<file path="src/rtl/golden_pkg.sv">
// Shared constants and types for the golden DFT reference datapath.
// Latency: n/a (declarations only).
// Backpressure: n/a (declarations only).
package golden_pkg;

  localparam int GOLDEN_WIDTH       = 5;
  localparam int GOLDEN_DEPTH       = 2;
  localparam int GOLDEN_SYNC_STAGES = 2;

  typedef logic [GOLDEN_WIDTH-1:0] golden_word_t;

endpackage : golden_pkg

</file>
<file path="src/rtl/golden_rst_sync.sv">
// Active-low reset synchronizer: asserts asynchronously, releases synchronously to clk.
// Latency: rst_n_sync goes high on the SYNC_STAGES-th rising clk edge after rst_n rises.
// Backpressure: none.
//
// Ports:
//   clk        - clock the reset release is aligned to
//   rst_n      - raw asynchronous active-low reset
//   rst_n_sync - synchronized active-low reset (low as soon as rst_n is low)
module golden_rst_sync
  import golden_pkg::*;
#(
  parameter int SYNC_STAGES = GOLDEN_SYNC_STAGES  // legal range 2..4
) (
  input  logic clk,
  input  logic rst_n,
  output logic rst_n_sync
);

  logic [SYNC_STAGES-1:0] sync_q;

  // A constant 1 is shifted in; every flop clears the moment rst_n drops.
  always_ff @(posedge clk or negedge rst_n) begin
    if (!rst_n) begin
      sync_q <= '0;
    end else begin
      sync_q <= {sync_q[SYNC_STAGES-2:0], 1'b1};
    end
  end

  assign rst_n_sync = sync_q[SYNC_STAGES-1];

endmodule : golden_rst_sync

</file>
<file path="src/rtl/golden_design.sv">
// Golden single-clock flop pipeline: data_in is carried bit-exact to data_out.
// Latency: DEPTH refclk edges (word sampled at edge N is on data_out after edge N+DEPTH-1).
// Backpressure: none; accepts one word per cycle unconditionally.
//
// Ports:
//   refclk   - only functional clock, rising edge
//   reset    - asynchronous active-low reset, synchronized internally before use
//   clk2     - legacy pin, terminated here; drives nothing
//   data_in  - WIDTH-bit input word
//   data_out - WIDTH-bit output word, taken straight from the last stage flop
module golden_design
  import golden_pkg::*;
#(
  parameter int WIDTH       = GOLDEN_WIDTH,
  parameter int DEPTH       = GOLDEN_DEPTH,        // legal range 1..8
  parameter int SYNC_STAGES = GOLDEN_SYNC_STAGES   // legal range 2..4
) (
  input  logic             refclk,
  input  logic             reset,
  input  logic             clk2,
  input  logic [WIDTH-1:0] data_in,
  output logic [WIDTH-1:0] data_out
);

  logic rst_n_sync;

  // clk2 only exists for pin compatibility; it ends on this dangling net so
  // the block stays a single clock domain.
  logic unused_clk2;
  assign unused_clk2 = clk2;

  golden_rst_sync #(
    .SYNC_STAGES (SYNC_STAGES)
  ) u_rst_sync (
    .clk        (refclk),
    .rst_n      (reset),
    .rst_n_sync (rst_n_sync)
  );

  // Each stage owns its own register so no signal has more than one driver.
  for (genvar k = 0; k < DEPTH; k++) begin : g_stage
    logic [WIDTH-1:0] q;

    if (k == 0) begin : g_first
      always_ff @(posedge refclk or negedge rst_n_sync) begin
        if (!rst_n_sync) begin
          q <= '0;
        end else begin
          q <= data_in;
        end
      end
    end else begin : g_next
      always_ff @(posedge refclk or negedge rst_n_sync) begin
        if (!rst_n_sync) begin
          q <= '0;
        end else begin
          q <= g_stage[k-1].q;
        end
      end
    end
  end

  assign data_out = g_stage[DEPTH-1].q;

endmodule : golden_design

</file>
<file path="config.mk">
export PLATFORM = asap7
export DESIGN_NAME = golden_design
export DESIGN_NICKNAME = d
export VERILOG_FILES = /design/src/rtl/golden_pkg.sv /design/src/rtl/golden_rst_sync.sv /design/src/rtl/golden_design.sv
export SDC_FILE = /design/constraint.sdc
export NUM_CORES = 1
export LEC_CHECK = 0
export ABC_CLOCK_PERIOD_IN_PS = 460
export BUFFER_PORTS_ARGS = -buffer_cell BUFx2_ASAP7_75t_R
export CORE_AREA = 1 1 5.1 5.3
export CORNER = WC
export DETAILED_ROUTE_END_ITERATION = 10
export DIE_AREA = 0 0 6.1 6.3
export MAX_ROUTING_LAYER = M5
export SLEW_MARGIN = 20
export SYNTH_ARGS = -nofsm -noshare
export SYNTH_HDL_FRONTEND = slang
export SYNTH_SLANG_ARGS = --single-unit
</file>
<file path="constraint.sdc">
# times in ps, capacitances in fF
create_clock -name refclk -period 460 [get_ports refclk]
set_clock_uncertainty 20 [all_clocks]
set_input_delay 23 -clock refclk [delete_from_list [all_inputs] [get_ports refclk]]
set_output_delay 23 -clock refclk [all_outputs]
set_load 2 [all_outputs]
</file>
==> reports/metrics.yaml, run 1 <==
run_status:
  status: "finished clean"
clocking:
  clkTransAtPathRegs_ps: 34
  htreeDepth: 1
  clk_latency_ps: 59
  cts.hold.buffers_added: 19
  postCtsSetupRepairBufs: 0
  ctsResizeCount: 0
  cts_root_buffer: "BUFx2"
  clockBufferDepth: 2
  cts_sinks: 12
  cts_tree: "built"
  cts_buffers: 3
worst_setup_path:
  regToRegSetupSlack_ps: 297
  cpPeakStageDelay_ps: 103
  r2r-start: "g_stage[0].q[1]"
  cp_max_fo: 1
  r2r_end: "data_out[1]"
  cp_slowest_cell: "DFFASRHQNx1"
  endpoint_kind: "primary output"
  start_kind: "flip-flop"
  worst-setup-path-type: "flip-flop to primary output"
  cp.arrival_ps: 207
  crit_end: "data_out[1]"
  cp.required_ps: 417
  setup.worst_path.start: "data_out[1]"
  cp_cell_sequence: "INVx3, BUFx2"
  worstRegToRegCells: 1
timing:
  setup_viol: 0
  worstMarginPinSlew_ps: 49.85
  fmax_mhz: 3992
  relSlewSlack: 0.8442
  min_period_ps: 250.5
  hold_viol_final: 0
  finalCritPeriodShare: 0.5445
  rsz0062_at_grt: "false"
  drv_slew: 0
  final.setup.tns_ps: 0
logic_synthesis:
  ys_ff_latch: 12
  syn_inst: 25
  ys_types: 3
  synth_warnings: 1
  synth_flop_cell: "DFFASRHQNx1"
  synth-async-reset-ratio: 1.000
  synthTopCellsByCount: "12 x DFFASRHQNx1, 12 x INVx3, 1 x TIEHIx1"
  synth_top_area_frac: 0.8320
  ys_seq_area_frac: 0.8320
  ys_top_cells_by_area: "DFFASRHQNx1 83%, INVx3 16%, TIEHIx1 0.80%"
  syn_area_per_cell_um2: 0.2187
  synth.largest_area_cell: "DFFASRHQNx1"
  syn_area_um2: 5.468
detailed_routing:
  wirelength_um: 68
  ant_nets: 0
  vias: 339
  dr.pass1.iters: 2
  drc: 0
  wire_per_inst_um: 0.6733
  vias_per_cell: 3.356
  drt_iter0_drc: 17
pwr:
  p_seq_frac: 0.471
  ir_worst_vdd_mv: 1.359
  power_density_nw_per_um2: 4758
  p_sw_uw: 10.74
  p_clk_frac: 0.409
  p_int_uw: 34.14
  power_uw: 44.95
  sw_frac_of_total: 0.2389
  comb_power_share: 0.120
  power_leakage_nw: 77.19
placement:
  portBuffers: 11
  gp_congestion: 0.5175
  dp_cells: 78
  hpwl_um: 48.90
cells_and_area:
  nNetsFinal: 80
  fin_cells: 101
  multi_input_comb_cells: 0
  areaGrowthSynthToFinish_pct: 72.78
  num_antenna_cells: 0
  multi_input_area_um2: 0
  final_layout_size_suffix_gt1_frac: 0.6479
floorplanning:
  num_rows: 15
  io_pins: 13
  core_area_um2: 16.40
  initial_core_util: 0.3334
  die_x_um: 6.100
  dieHeight_um: 6.300
  dieArea_um2: 38.43
global_routing:
  grt_max_degree: 11
  grt_pass1_vias: 348
  overflow: 0
  grtUsageTotal: 0.03629
  grt_pass1_wl_um: 125
worst_hold_path:
  hold_class: "input pin to asynchronous set/reset pin"
flow_run:
  drv_cap: 0
## power groups by stage
stage / registers (mW) / logic, mW / clock network [mW]
6_report: 0.0212 / 0.00537 / 0.0184
5_1_grt: 0.0212 / 0.00574 / 0.0191
4_1_cts: 0.0212 / 0.00537 / 0.0187
3_5_place_dp: 0.0217 / 0.00331 / 0
3_3_place_gp: 0.0216 / 0.00326 / 0
2_1_floorplan: 0.0216 / 0.00189 / 0
## routing by layer
layer  vias to the layer above  wire (um)  global-route usage
M6                           0          0                   -
M2                         174         17             0.03165
M1                         140          -                   -
M3                          16         33             0.05452
M7                           -          0                   -
M5                           0          6             0.02829
M4                           9         11             0.02408
## worst max-delay path: cells and delay by family (launching register included)
kind	cells	cell delay (ps)
buffers and inverters	2	45
flip-flops	1	103
## cells by family (layout without fill, tap and decap cells)
group / count (synthesis) / count (layout) / share of synthesized area
flip-flops: 12 / 12 / 0.8320
other: 1 / 13 / 0.008000
buffers and inverters: 12 / 46 / 0.1600
## area by class of cell
class                 instances  area, um2
timing repair buffer         30      2.187
sequential                   12      4.549
tap                          30     0.8748
fill                        102      6.955
tie                          13     0.5686
clock buffer                  4     0.3937
inverter                     12     0.8748
## registers in the layout (all words and copies together), names as in the netlist
| name | count |
|---|---|
| data_out | 5 |
| g_stage.q | 5 |
| u_rst_sync.sync_q | 2 |
## stage by stage
| step | hold WS, ps | setup WS, ps | utilization | area, um2 |
|---|---|---|---|---|
| 3_3_place_gp | -4.576 | 281.5 | 0.4676 | 7.669 |
| 6_report | 15.25 | 209.5 | 0.5760 | 9.448 |
| 4_1_cts | 14.31 | 206.6 | 0.5760 | 9.448 |
| 2_1_floorplan | -25.25 | 301.3 | - | 5.992 |
| 3_5_place_dp | -4.408 | 279.1 | 0.4676 | 7.669 |
| 5_1_grt | 15.60 | 202.3 | 0.5760 | 9.448 |
## worst min path at each step
stage / start / end / slack, ps / depth (start not counted)
3_5_place_dp: reset / u_rst_sync.sync_q[0] / -4 / 1
4_1_cts: reset / u_rst_sync.sync_q[1] / 14 / 5
6_report: reset / u_rst_sync.sync_q[1] / 15 / 5
5_1_grt: reset / u_rst_sync.sync_q[1] / 16 / 5
3_3_place_gp: reset / u_rst_sync.sync_q[0] / -5 / 1
2_1_floorplan: reset / u_rst_sync.sync_q[0] / -25 / 0
## cell usage in the layout, fill, tap and decap left out
master,instances
TIEHIx1,13
DFFASRHQNx1,12
INVx3,12
BUFx8,1
BUFx2,33
(Power assumes the default switching activity.)
==> inputs of run 2 (changes only) <==
--- a/config.mk
+++ b/config.mk
@@ -5,7 +5,7 @@
 export SDC_FILE = /design/constraint.sdc
 export NUM_CORES = 1
 export LEC_CHECK = 0
-export ABC_CLOCK_PERIOD_IN_PS = 460
+export ABC_CLOCK_PERIOD_IN_PS = 210
 export BUFFER_PORTS_ARGS = -buffer_cell BUFx2_ASAP7_75t_R
 export CORE_AREA = 1 1 5.1 5.3
 export CORNER = WC
==> constraint.sdc (replaced) <==
# times in ps, capacitances in fF
create_clock -name refclk -period 210 [get_ports refclk]
set_clock_uncertainty 20 [all_clocks]
set_input_delay 10.5 -clock refclk [delete_from_list [all_inputs] [get_ports refclk]]
set_output_delay 10.5 -clock refclk [all_outputs]
set_load 2 [all_outputs]
==> run 2 against run 1 <==
Compared with the run above:
- the flow now finishes with violations (setup timing)
- core utilization rose by 1.2 points
- hold slack lost 8.8 ps
- clock-buffer cell count decreased by 1
- register-to-register slack worse by 250 ps
- largest cell class unchanged
- highest routed layer unchanged
==> reports/metrics.yaml, run 2 (same netlist as run 1, synthesis figures left out) <==
run_status:
  status: "finished, violations left"
  failed_checks: "setup timing"
timing:
  relSlewSlack: 0.8424  # -0.001822
  min_period_ps: 229.9
  fin_ws_ps: -19.89  # -229.4 ps
  finalCritPeriodShare: 1.095
  hold_ws_ps: 6.472  # -8.777 ps
  fmax_mhz: 4350
  rsz0062_at_grt: "true"
  drv_slew: 0  # unchanged
  worstMarginPinSlew_ps: 50.44  # +0.5831 ps
  hold_viol_final: 0  # unchanged
  setup_viol: 5  # +5
cells_and_area:
  multi_input_comb_cells: 0  # unchanged
  fin_cells: 100  # -0.99%
  num_antenna_cells: 0  # unchanged
  final_util: 0.5876  # +0.01156
  nNetsFinal: 80  # unchanged
  multi_input_area_um2: 0  # unchanged
  final_layout_size_suffix_gt1_frac: 0.6429  # -0.005030
  fin_area_um2: 9.637  # +2.0%
  most-common-layout-cells: "28 x BUFx2, 13 x TIEHIx1, 12 x INVx3, 12 x DFFASRHQNx1, 5 x BUFx6f"
  final_common_cell: "BUFx2"
  areaGrowthSynthToFinish_pct: 76.25
detailed_routing:
  vias_per_cell: 3.350  # -0.19%
  drc: 0  # unchanged
  vias: 335  # -1.2%
  wire_per_inst_um: 0.6400  # -4.9%
  wirelength_um: 64  # -5.9%
  drt-m2-wl_um: 18  # +5.9%
  ant_nets: 0  # unchanged
  m4_length_um: 10  # -9.1%
  m3WireLength_um: 30  # -9.1%
  dr.pass1.iters: 1  # -1
  drt_iter0_drc: 0  # -17
global_routing:
  grt_max_degree: 11  # unchanged
  grt_pass1_wl_um: 119  # -4.8%
  overflow: 0  # unchanged
  grtUsageTotal: 0.03374  # -0.002546
  grt_pass1_vias: 355  # +2.0%
clocking:
  postCtsSetupRepairBufs: 0  # unchanged
  cts_sinks: 12  # unchanged
  cts_buffers: 3  # unchanged
  clk_latency_ps: 57  # -2 ps
  clockBufferDepth: 2  # unchanged
  clkTransAtPathRegs_ps: 29  # -5 ps
  htreeDepth: 1  # unchanged
  cts_tree: "built"
  cts_root_buffer: "BUFx2"
floorplanning:
  dieHeight_um: 6.300  # unchanged
  initial_core_util: 0.3334  # unchanged
  num_rows: 15  # unchanged
  die_x_um: 6.100  # unchanged
  core_area_um2: 16.40  # unchanged
  io_pins: 13  # unchanged
  dieArea_um2: 38.43  # unchanged
pwr:
  sw_frac_of_total: 0.2543  # +0.01542
  p_int_uw: 63.95  # +87%
  power_leakage_nw: 83.32  # +7.9%
  comb_power_share: 0.157  # +0.037
  power_uw: 85.88  # +91%
  ir_worst_vdd_mv: 2.386  # +76%
  p_clk_frac: 0.302  # -0.107
  p_seq_frac: 0.541  # +0.070
  power_density_nw_per_um2: 8911  # +87%
  p_sw_uw: 21.84  # +100%
worst_setup_path:
  cp_max_fo: 1  # unchanged
  r2r-start: "g_stage[0].q[3]"
  setup.worst_path.start: "data_out[0]"
  cp_cell_sequence: "INVx3, BUFx6f"
  cp.required_ps: 180  # -237 ps
  crit_buf_inv: 2  # unchanged
  cp.arrival_ps: 199  # -8 ps
  start_kind: "flip-flop"
  crit_family: "flip-flops"
  cp_slowest_cell: "DFFASRHQNx1"
  endpoint_kind: "primary output"
  worst-setup-path-type: "flip-flop to primary output"
  cpPeakStageDelay_ps: 101  # -2 ps
worst_hold_path:
  hold_class: "input pin to asynchronous set/reset pin"
placement:
  gp_congestion: 0.5176  # about the same
  place_area_um2: 7.669  # unchanged
  hpwl_um: 47.40  # -3.1%
  dp_cells: 78  # unchanged
  portBuffers: 11  # unchanged
flow_run:
  drv_cap: 0  # unchanged
-- run 2: per-layer routing --
layer | vias up | part of all wire | global-route usage
M1 | 139 | - | -
M2 | 173 | 0.28 | 0.02944
M3 | 18 | 0.47 | 0.05126
M4 | 5 | 0.16 | 0.02638
M5 | 0 | 0.078 | 0.02176
M6 | 0 | 0 | -
M7 | - | 0 | -
-- run 2: metrics by stage --
stage	worst slack (ps)	TNS (ps)
6_report	-19.89	-97.63
5_1_grt	-29.82	-139.3
4_1_cts	-23.05	-108.3
3_5_place_dp	42.28	0
3_3_place_gp	43.98	0
2_1_floorplan	51.26	0
-- run 2: power by group through the flow --
stage | logic, mW | registers, mW | clock network [mW]
finish | 0.0135 | 0.0464 | 0.0260
CTS | 0.0135 | 0.0464 | 0.0269
global route | 0.0143 | 0.0465 | 0.0283
floorplan | 0.00412 | 0.0473 | 0
global placement | 0.00711 | 0.0474 | 0
detailed placement | 0.00721 | 0.0474 | 0
-- run 2: final timing paths --
| check | end | slack [ps] | cells after the start |
|---|---|---|---|
| max | data_out[0] | -20 | 2 |
| min | u_rst_sync.sync_q[0] | 6 | 5 |
| max reg2reg | data_out[3] | 49 | 1 |
| min reg2reg | data_out[1] | 54 | 1 |
| max in group asynchronous | g_stage[0].q[3] | 79 | 1 |
| min in group refclk | g_stage[0].q[4] | 9 | 4 |
-- run 2: tightest hold or removal path, cell delays in order --
cell	delay, ps
BUFx2	19
BUFx2	22
BUFx2	22
BUFx2	22
BUFx2	26
-- run 2: layout make-up --
class	count	area (um2)
Timing Repair Buffer	30	2.552
Inverter	12	0.8748
Sequential cell	12	4.549
Fill cell	82	6.765
Tie cell	13	0.5686
Clock buffer	3	0.2187
Tap cell	30	0.8748
-- run 2: repair_timing --
item                       4_1_cts  5_1_grt
resized for setup               10        0
pin swaps                        0        0
setup endpoints to repair        5        5
hold buffers                    19        0
cloned                           0        0
hold endpoints to repair         7        0
==> inputs of run 3 (changes only) <==
--- a/config.mk
+++ b/config.mk
@@ -6,7 +6,7 @@
 export NUM_CORES = 1
 export LEC_CHECK = 0
 export ABC_CLOCK_PERIOD_IN_PS = 210
-export BUFFER_PORTS_ARGS = -buffer_cell BUFx2_ASAP7_75t_R
+export BUFFER_PORTS_ARGS = -buffer_cell BUFx4_ASAP7_75t_R
 export CORE_AREA = 1 1 5.1 5.3
 export CORNER = WC
 export DETAILED_ROUTE_END_ITERATION = 10
==> run 3 against run 2 <==
Compared with the run above:
- the run still ends with setup timing unresolved
- via count up 2.4%
- first-iteration DRC count up 2
- worst setup slack worse by 2.8 ps
- highest routed layer unchanged
- clock power up 53%
- final cell count up 1.0%
- core utilization up 2.1 points
- die area unchanged
- sequential share of layout area down 1.7 points
- global-route usage up 0.40 points
==> reports/metrics.yaml, run 3 (same netlist as run 1, synthesis figures left out) <==
run_status:
  status: "finished, violations left"
  failed_checks: "setup timing"
detailed_routing:
  drc: 0  # unchanged
  dr.pass1.iters: 2  # +1
  drt_iter0_drc: 2  # +2
  wirelength_um: 72  # +13%
  vias_per_cell: 3.396  # +1.4%
  wire_per_inst_um: 0.7129  # +11%
  ant_nets: 0  # unchanged
  vias: 343  # +2.4%
timing:
  hold_ws_ps: 14.59  # +8.117 ps
  fmax_mhz: 4298  # -1.2%
  rsz0062_at_grt: "true"
  relSlewSlack: 0.8380  # -0.004337
  hold_viol_final: 0  # unchanged
  min_period_ps: 232.7  # +2.802 ps
  finalCritPeriodShare: 1.108  # +0.01334
  drv_slew: 0  # unchanged
  worstMarginPinSlew_ps: 51.82  # +1.388 ps
  setup_viol: 5  # unchanged
  final.setup.tns_ps: -109.7  # -12.07 ps
  fin_ws_ps: -22.69  # -2.802 ps
worst_setup_path:
  cp.required_ps: 180  # about the same
  cp_cell_sequence: "INVx3, BUFx6f"
  cp_slowest_cell: "DFFASRHQNx1"
  cpPeakStageDelay_ps: 102  # about the same
  cp.arrival_ps: 202  # +3 ps
  start_kind: "flip-flop"
  cp_max_fo: 1  # unchanged
  crit_family: "flip-flops"
  worst-setup-path-type: "flip-flop to primary output"
  crit_buf_inv: 2  # unchanged
  endpoint_kind: "primary output"
  regToRegSetupSlack_ps: 46  # -3 ps
  crit_cells: 2  # unchanged
  worstRegToRegCells: 1  # unchanged
  r2r_end: "data_out[0]"
  r2r-start: "g_stage[0].q[0]"
global_routing:
  gr-usage-m3: 0.06672  # +0.01546
  m4_usage: 0.01835  # -0.008028
  grt_pass1_vias: 386  # +8.7%
  overflow: 0  # unchanged
  m2_usage: 0.03365  # +0.004206
  grt_pass1_wl_um: 133  # +12%
  busiest_layer: "M3"
  grtUsageTotal: 0.03777  # +0.004029
  grt_max_degree: 11  # unchanged
cells_and_area:
  most-common-layout-cells: "22 x BUFx2, 13 x TIEHIx1, 12 x INVx3, 12 x DFFASRHQNx1, 6 x BUFx4"
  num_antenna_cells: 0  # unchanged
  multi_input_comb_cells: 0  # unchanged
  final_common_cell: "BUFx2"
  regArea_um2: 4.549  # unchanged
  final_layout_size_suffix_gt1_frac: 0.6479  # +0.005030
  multi_input_area_um2: 0  # unchanged
  fillers: 86  # +4.9%
  areaGrowthSynthToFinish_pct: 82.65
  nNetsFinal: 80  # unchanged
  final_util: 0.6089  # +0.02133
clocking:
  cts_buffers: 3  # unchanged
  cts_sinks: 12  # unchanged
  clkTransAtPathRegs_ps: 32  # +3 ps
  cts_tree: "built"
  clk_latency_ps: 58  # about the same
  cts_root_buffer: "BUFx2"
  postCtsSetupRepairBufs: 0  # unchanged
  htreeDepth: 1  # unchanged
  clockBufferDepth: 2  # unchanged
floorplanning:
  io_pins: 13  # unchanged
  dieArea_um2: 38.43  # unchanged
  num_rows: 15  # unchanged
  dieHeight_um: 6.300  # unchanged
  core_area_um2: 16.40  # unchanged
  die_x_um: 6.100  # unchanged
  initial_core_util: 0.3334  # unchanged
placement:
  hpwl_um: 48.40  # +2.1%
  dp_slack_ps: 36.95  # -5.321 ps
  portBuffers: 11  # unchanged
  gp_congestion: 0.5137  # -0.75%
pwr:
  power_density_nw_per_um2: 10090  # +13%
  ir_worst_vdd_mv: 2.652  # +11%
  power_leakage_nw: 90.87  # +9.1%
worst_hold_path:
  hold_class: "input pin to asynchronous set/reset pin"
flow_run:
  drv_cap: 0  # unchanged
## run 3: cell types whose count changed in the layout (fill, tap and decap cells not counted), sizes merged
cell,before,now
BUF,33,34
## run 3: how the worst max path moves through the flow
| stage | start | endpoint | slack (ps) |
|---|---|---|---|
| CTS | data_out[1] | data_out[1] | -25 |
| global placement | data_out[2] | data_out[2] | 39 |
| floorplan | g_stage[0].q[0] | data_out[0] | 51 |
| detailed placement | data_out[1] | data_out[1] | 37 |
| finish | data_out[0] | data_out[0] | -23 |
| global route | data_out[0] | data_out[0] | -31 |
## run 3: per-stage QoR
step | instances | area, um2 | total power, mW
2_1_floorplan | 37 | 5.992 | 0.05145
5_1_grt | 101 | 9.987 | 0.1041
6_report | 101 | 9.987 | 0.1008
3_3_place_gp | 78 | 7.990 | 0.05604
4_1_cts | 101 | 9.987 | 0.1016
3_5_place_dp | 78 | 7.990 | 0.05623
## run 3: metal layers
metal  share of wire  wire, um  up-vias
M7                 0         0        -
M6                 0         0        0
M5             0.028         2        0
M4              0.11         8        7
M3              0.56        40       14
M2              0.28        20      182
M1                 -         -      140
## run 3: final cells by class
cell class / instances / area share
Sequential cell: 12 / 0.4555
Inverter: 12 / 0.08759
Timing Repair Buffer: 30 / 0.2730
Tie cell: 13 / 0.05693
Tap cell: 30 / 0.08759
Clock buffer: 4 / 0.03942
## run 3: what timing repair did
action / 4_1_cts / 5_1_grt
hold buffers: 19 / 0
resized for setup: 10 / 0
setup endpoints to repair: 5 / 5
hold endpoints to repair: 7 / 0
cloned: 0 / 0
## run 3: report_power, final
group          internal (mW)  leakage [nW]  switching, mW  total [mW]
sequential            0.0444          30.0        0.00194      0.0464
clock                 0.0238          6.13         0.0160      0.0399
combinational        0.00893          54.7        0.00551      0.0145
total                 0.0772          90.9         0.0235       0.101
## run 3: tightest hold or removal path: stages
cell   delay, ps
BUFx2         19
BUFx2         23
BUFx2         23
BUFx4         30
BUFx2         27
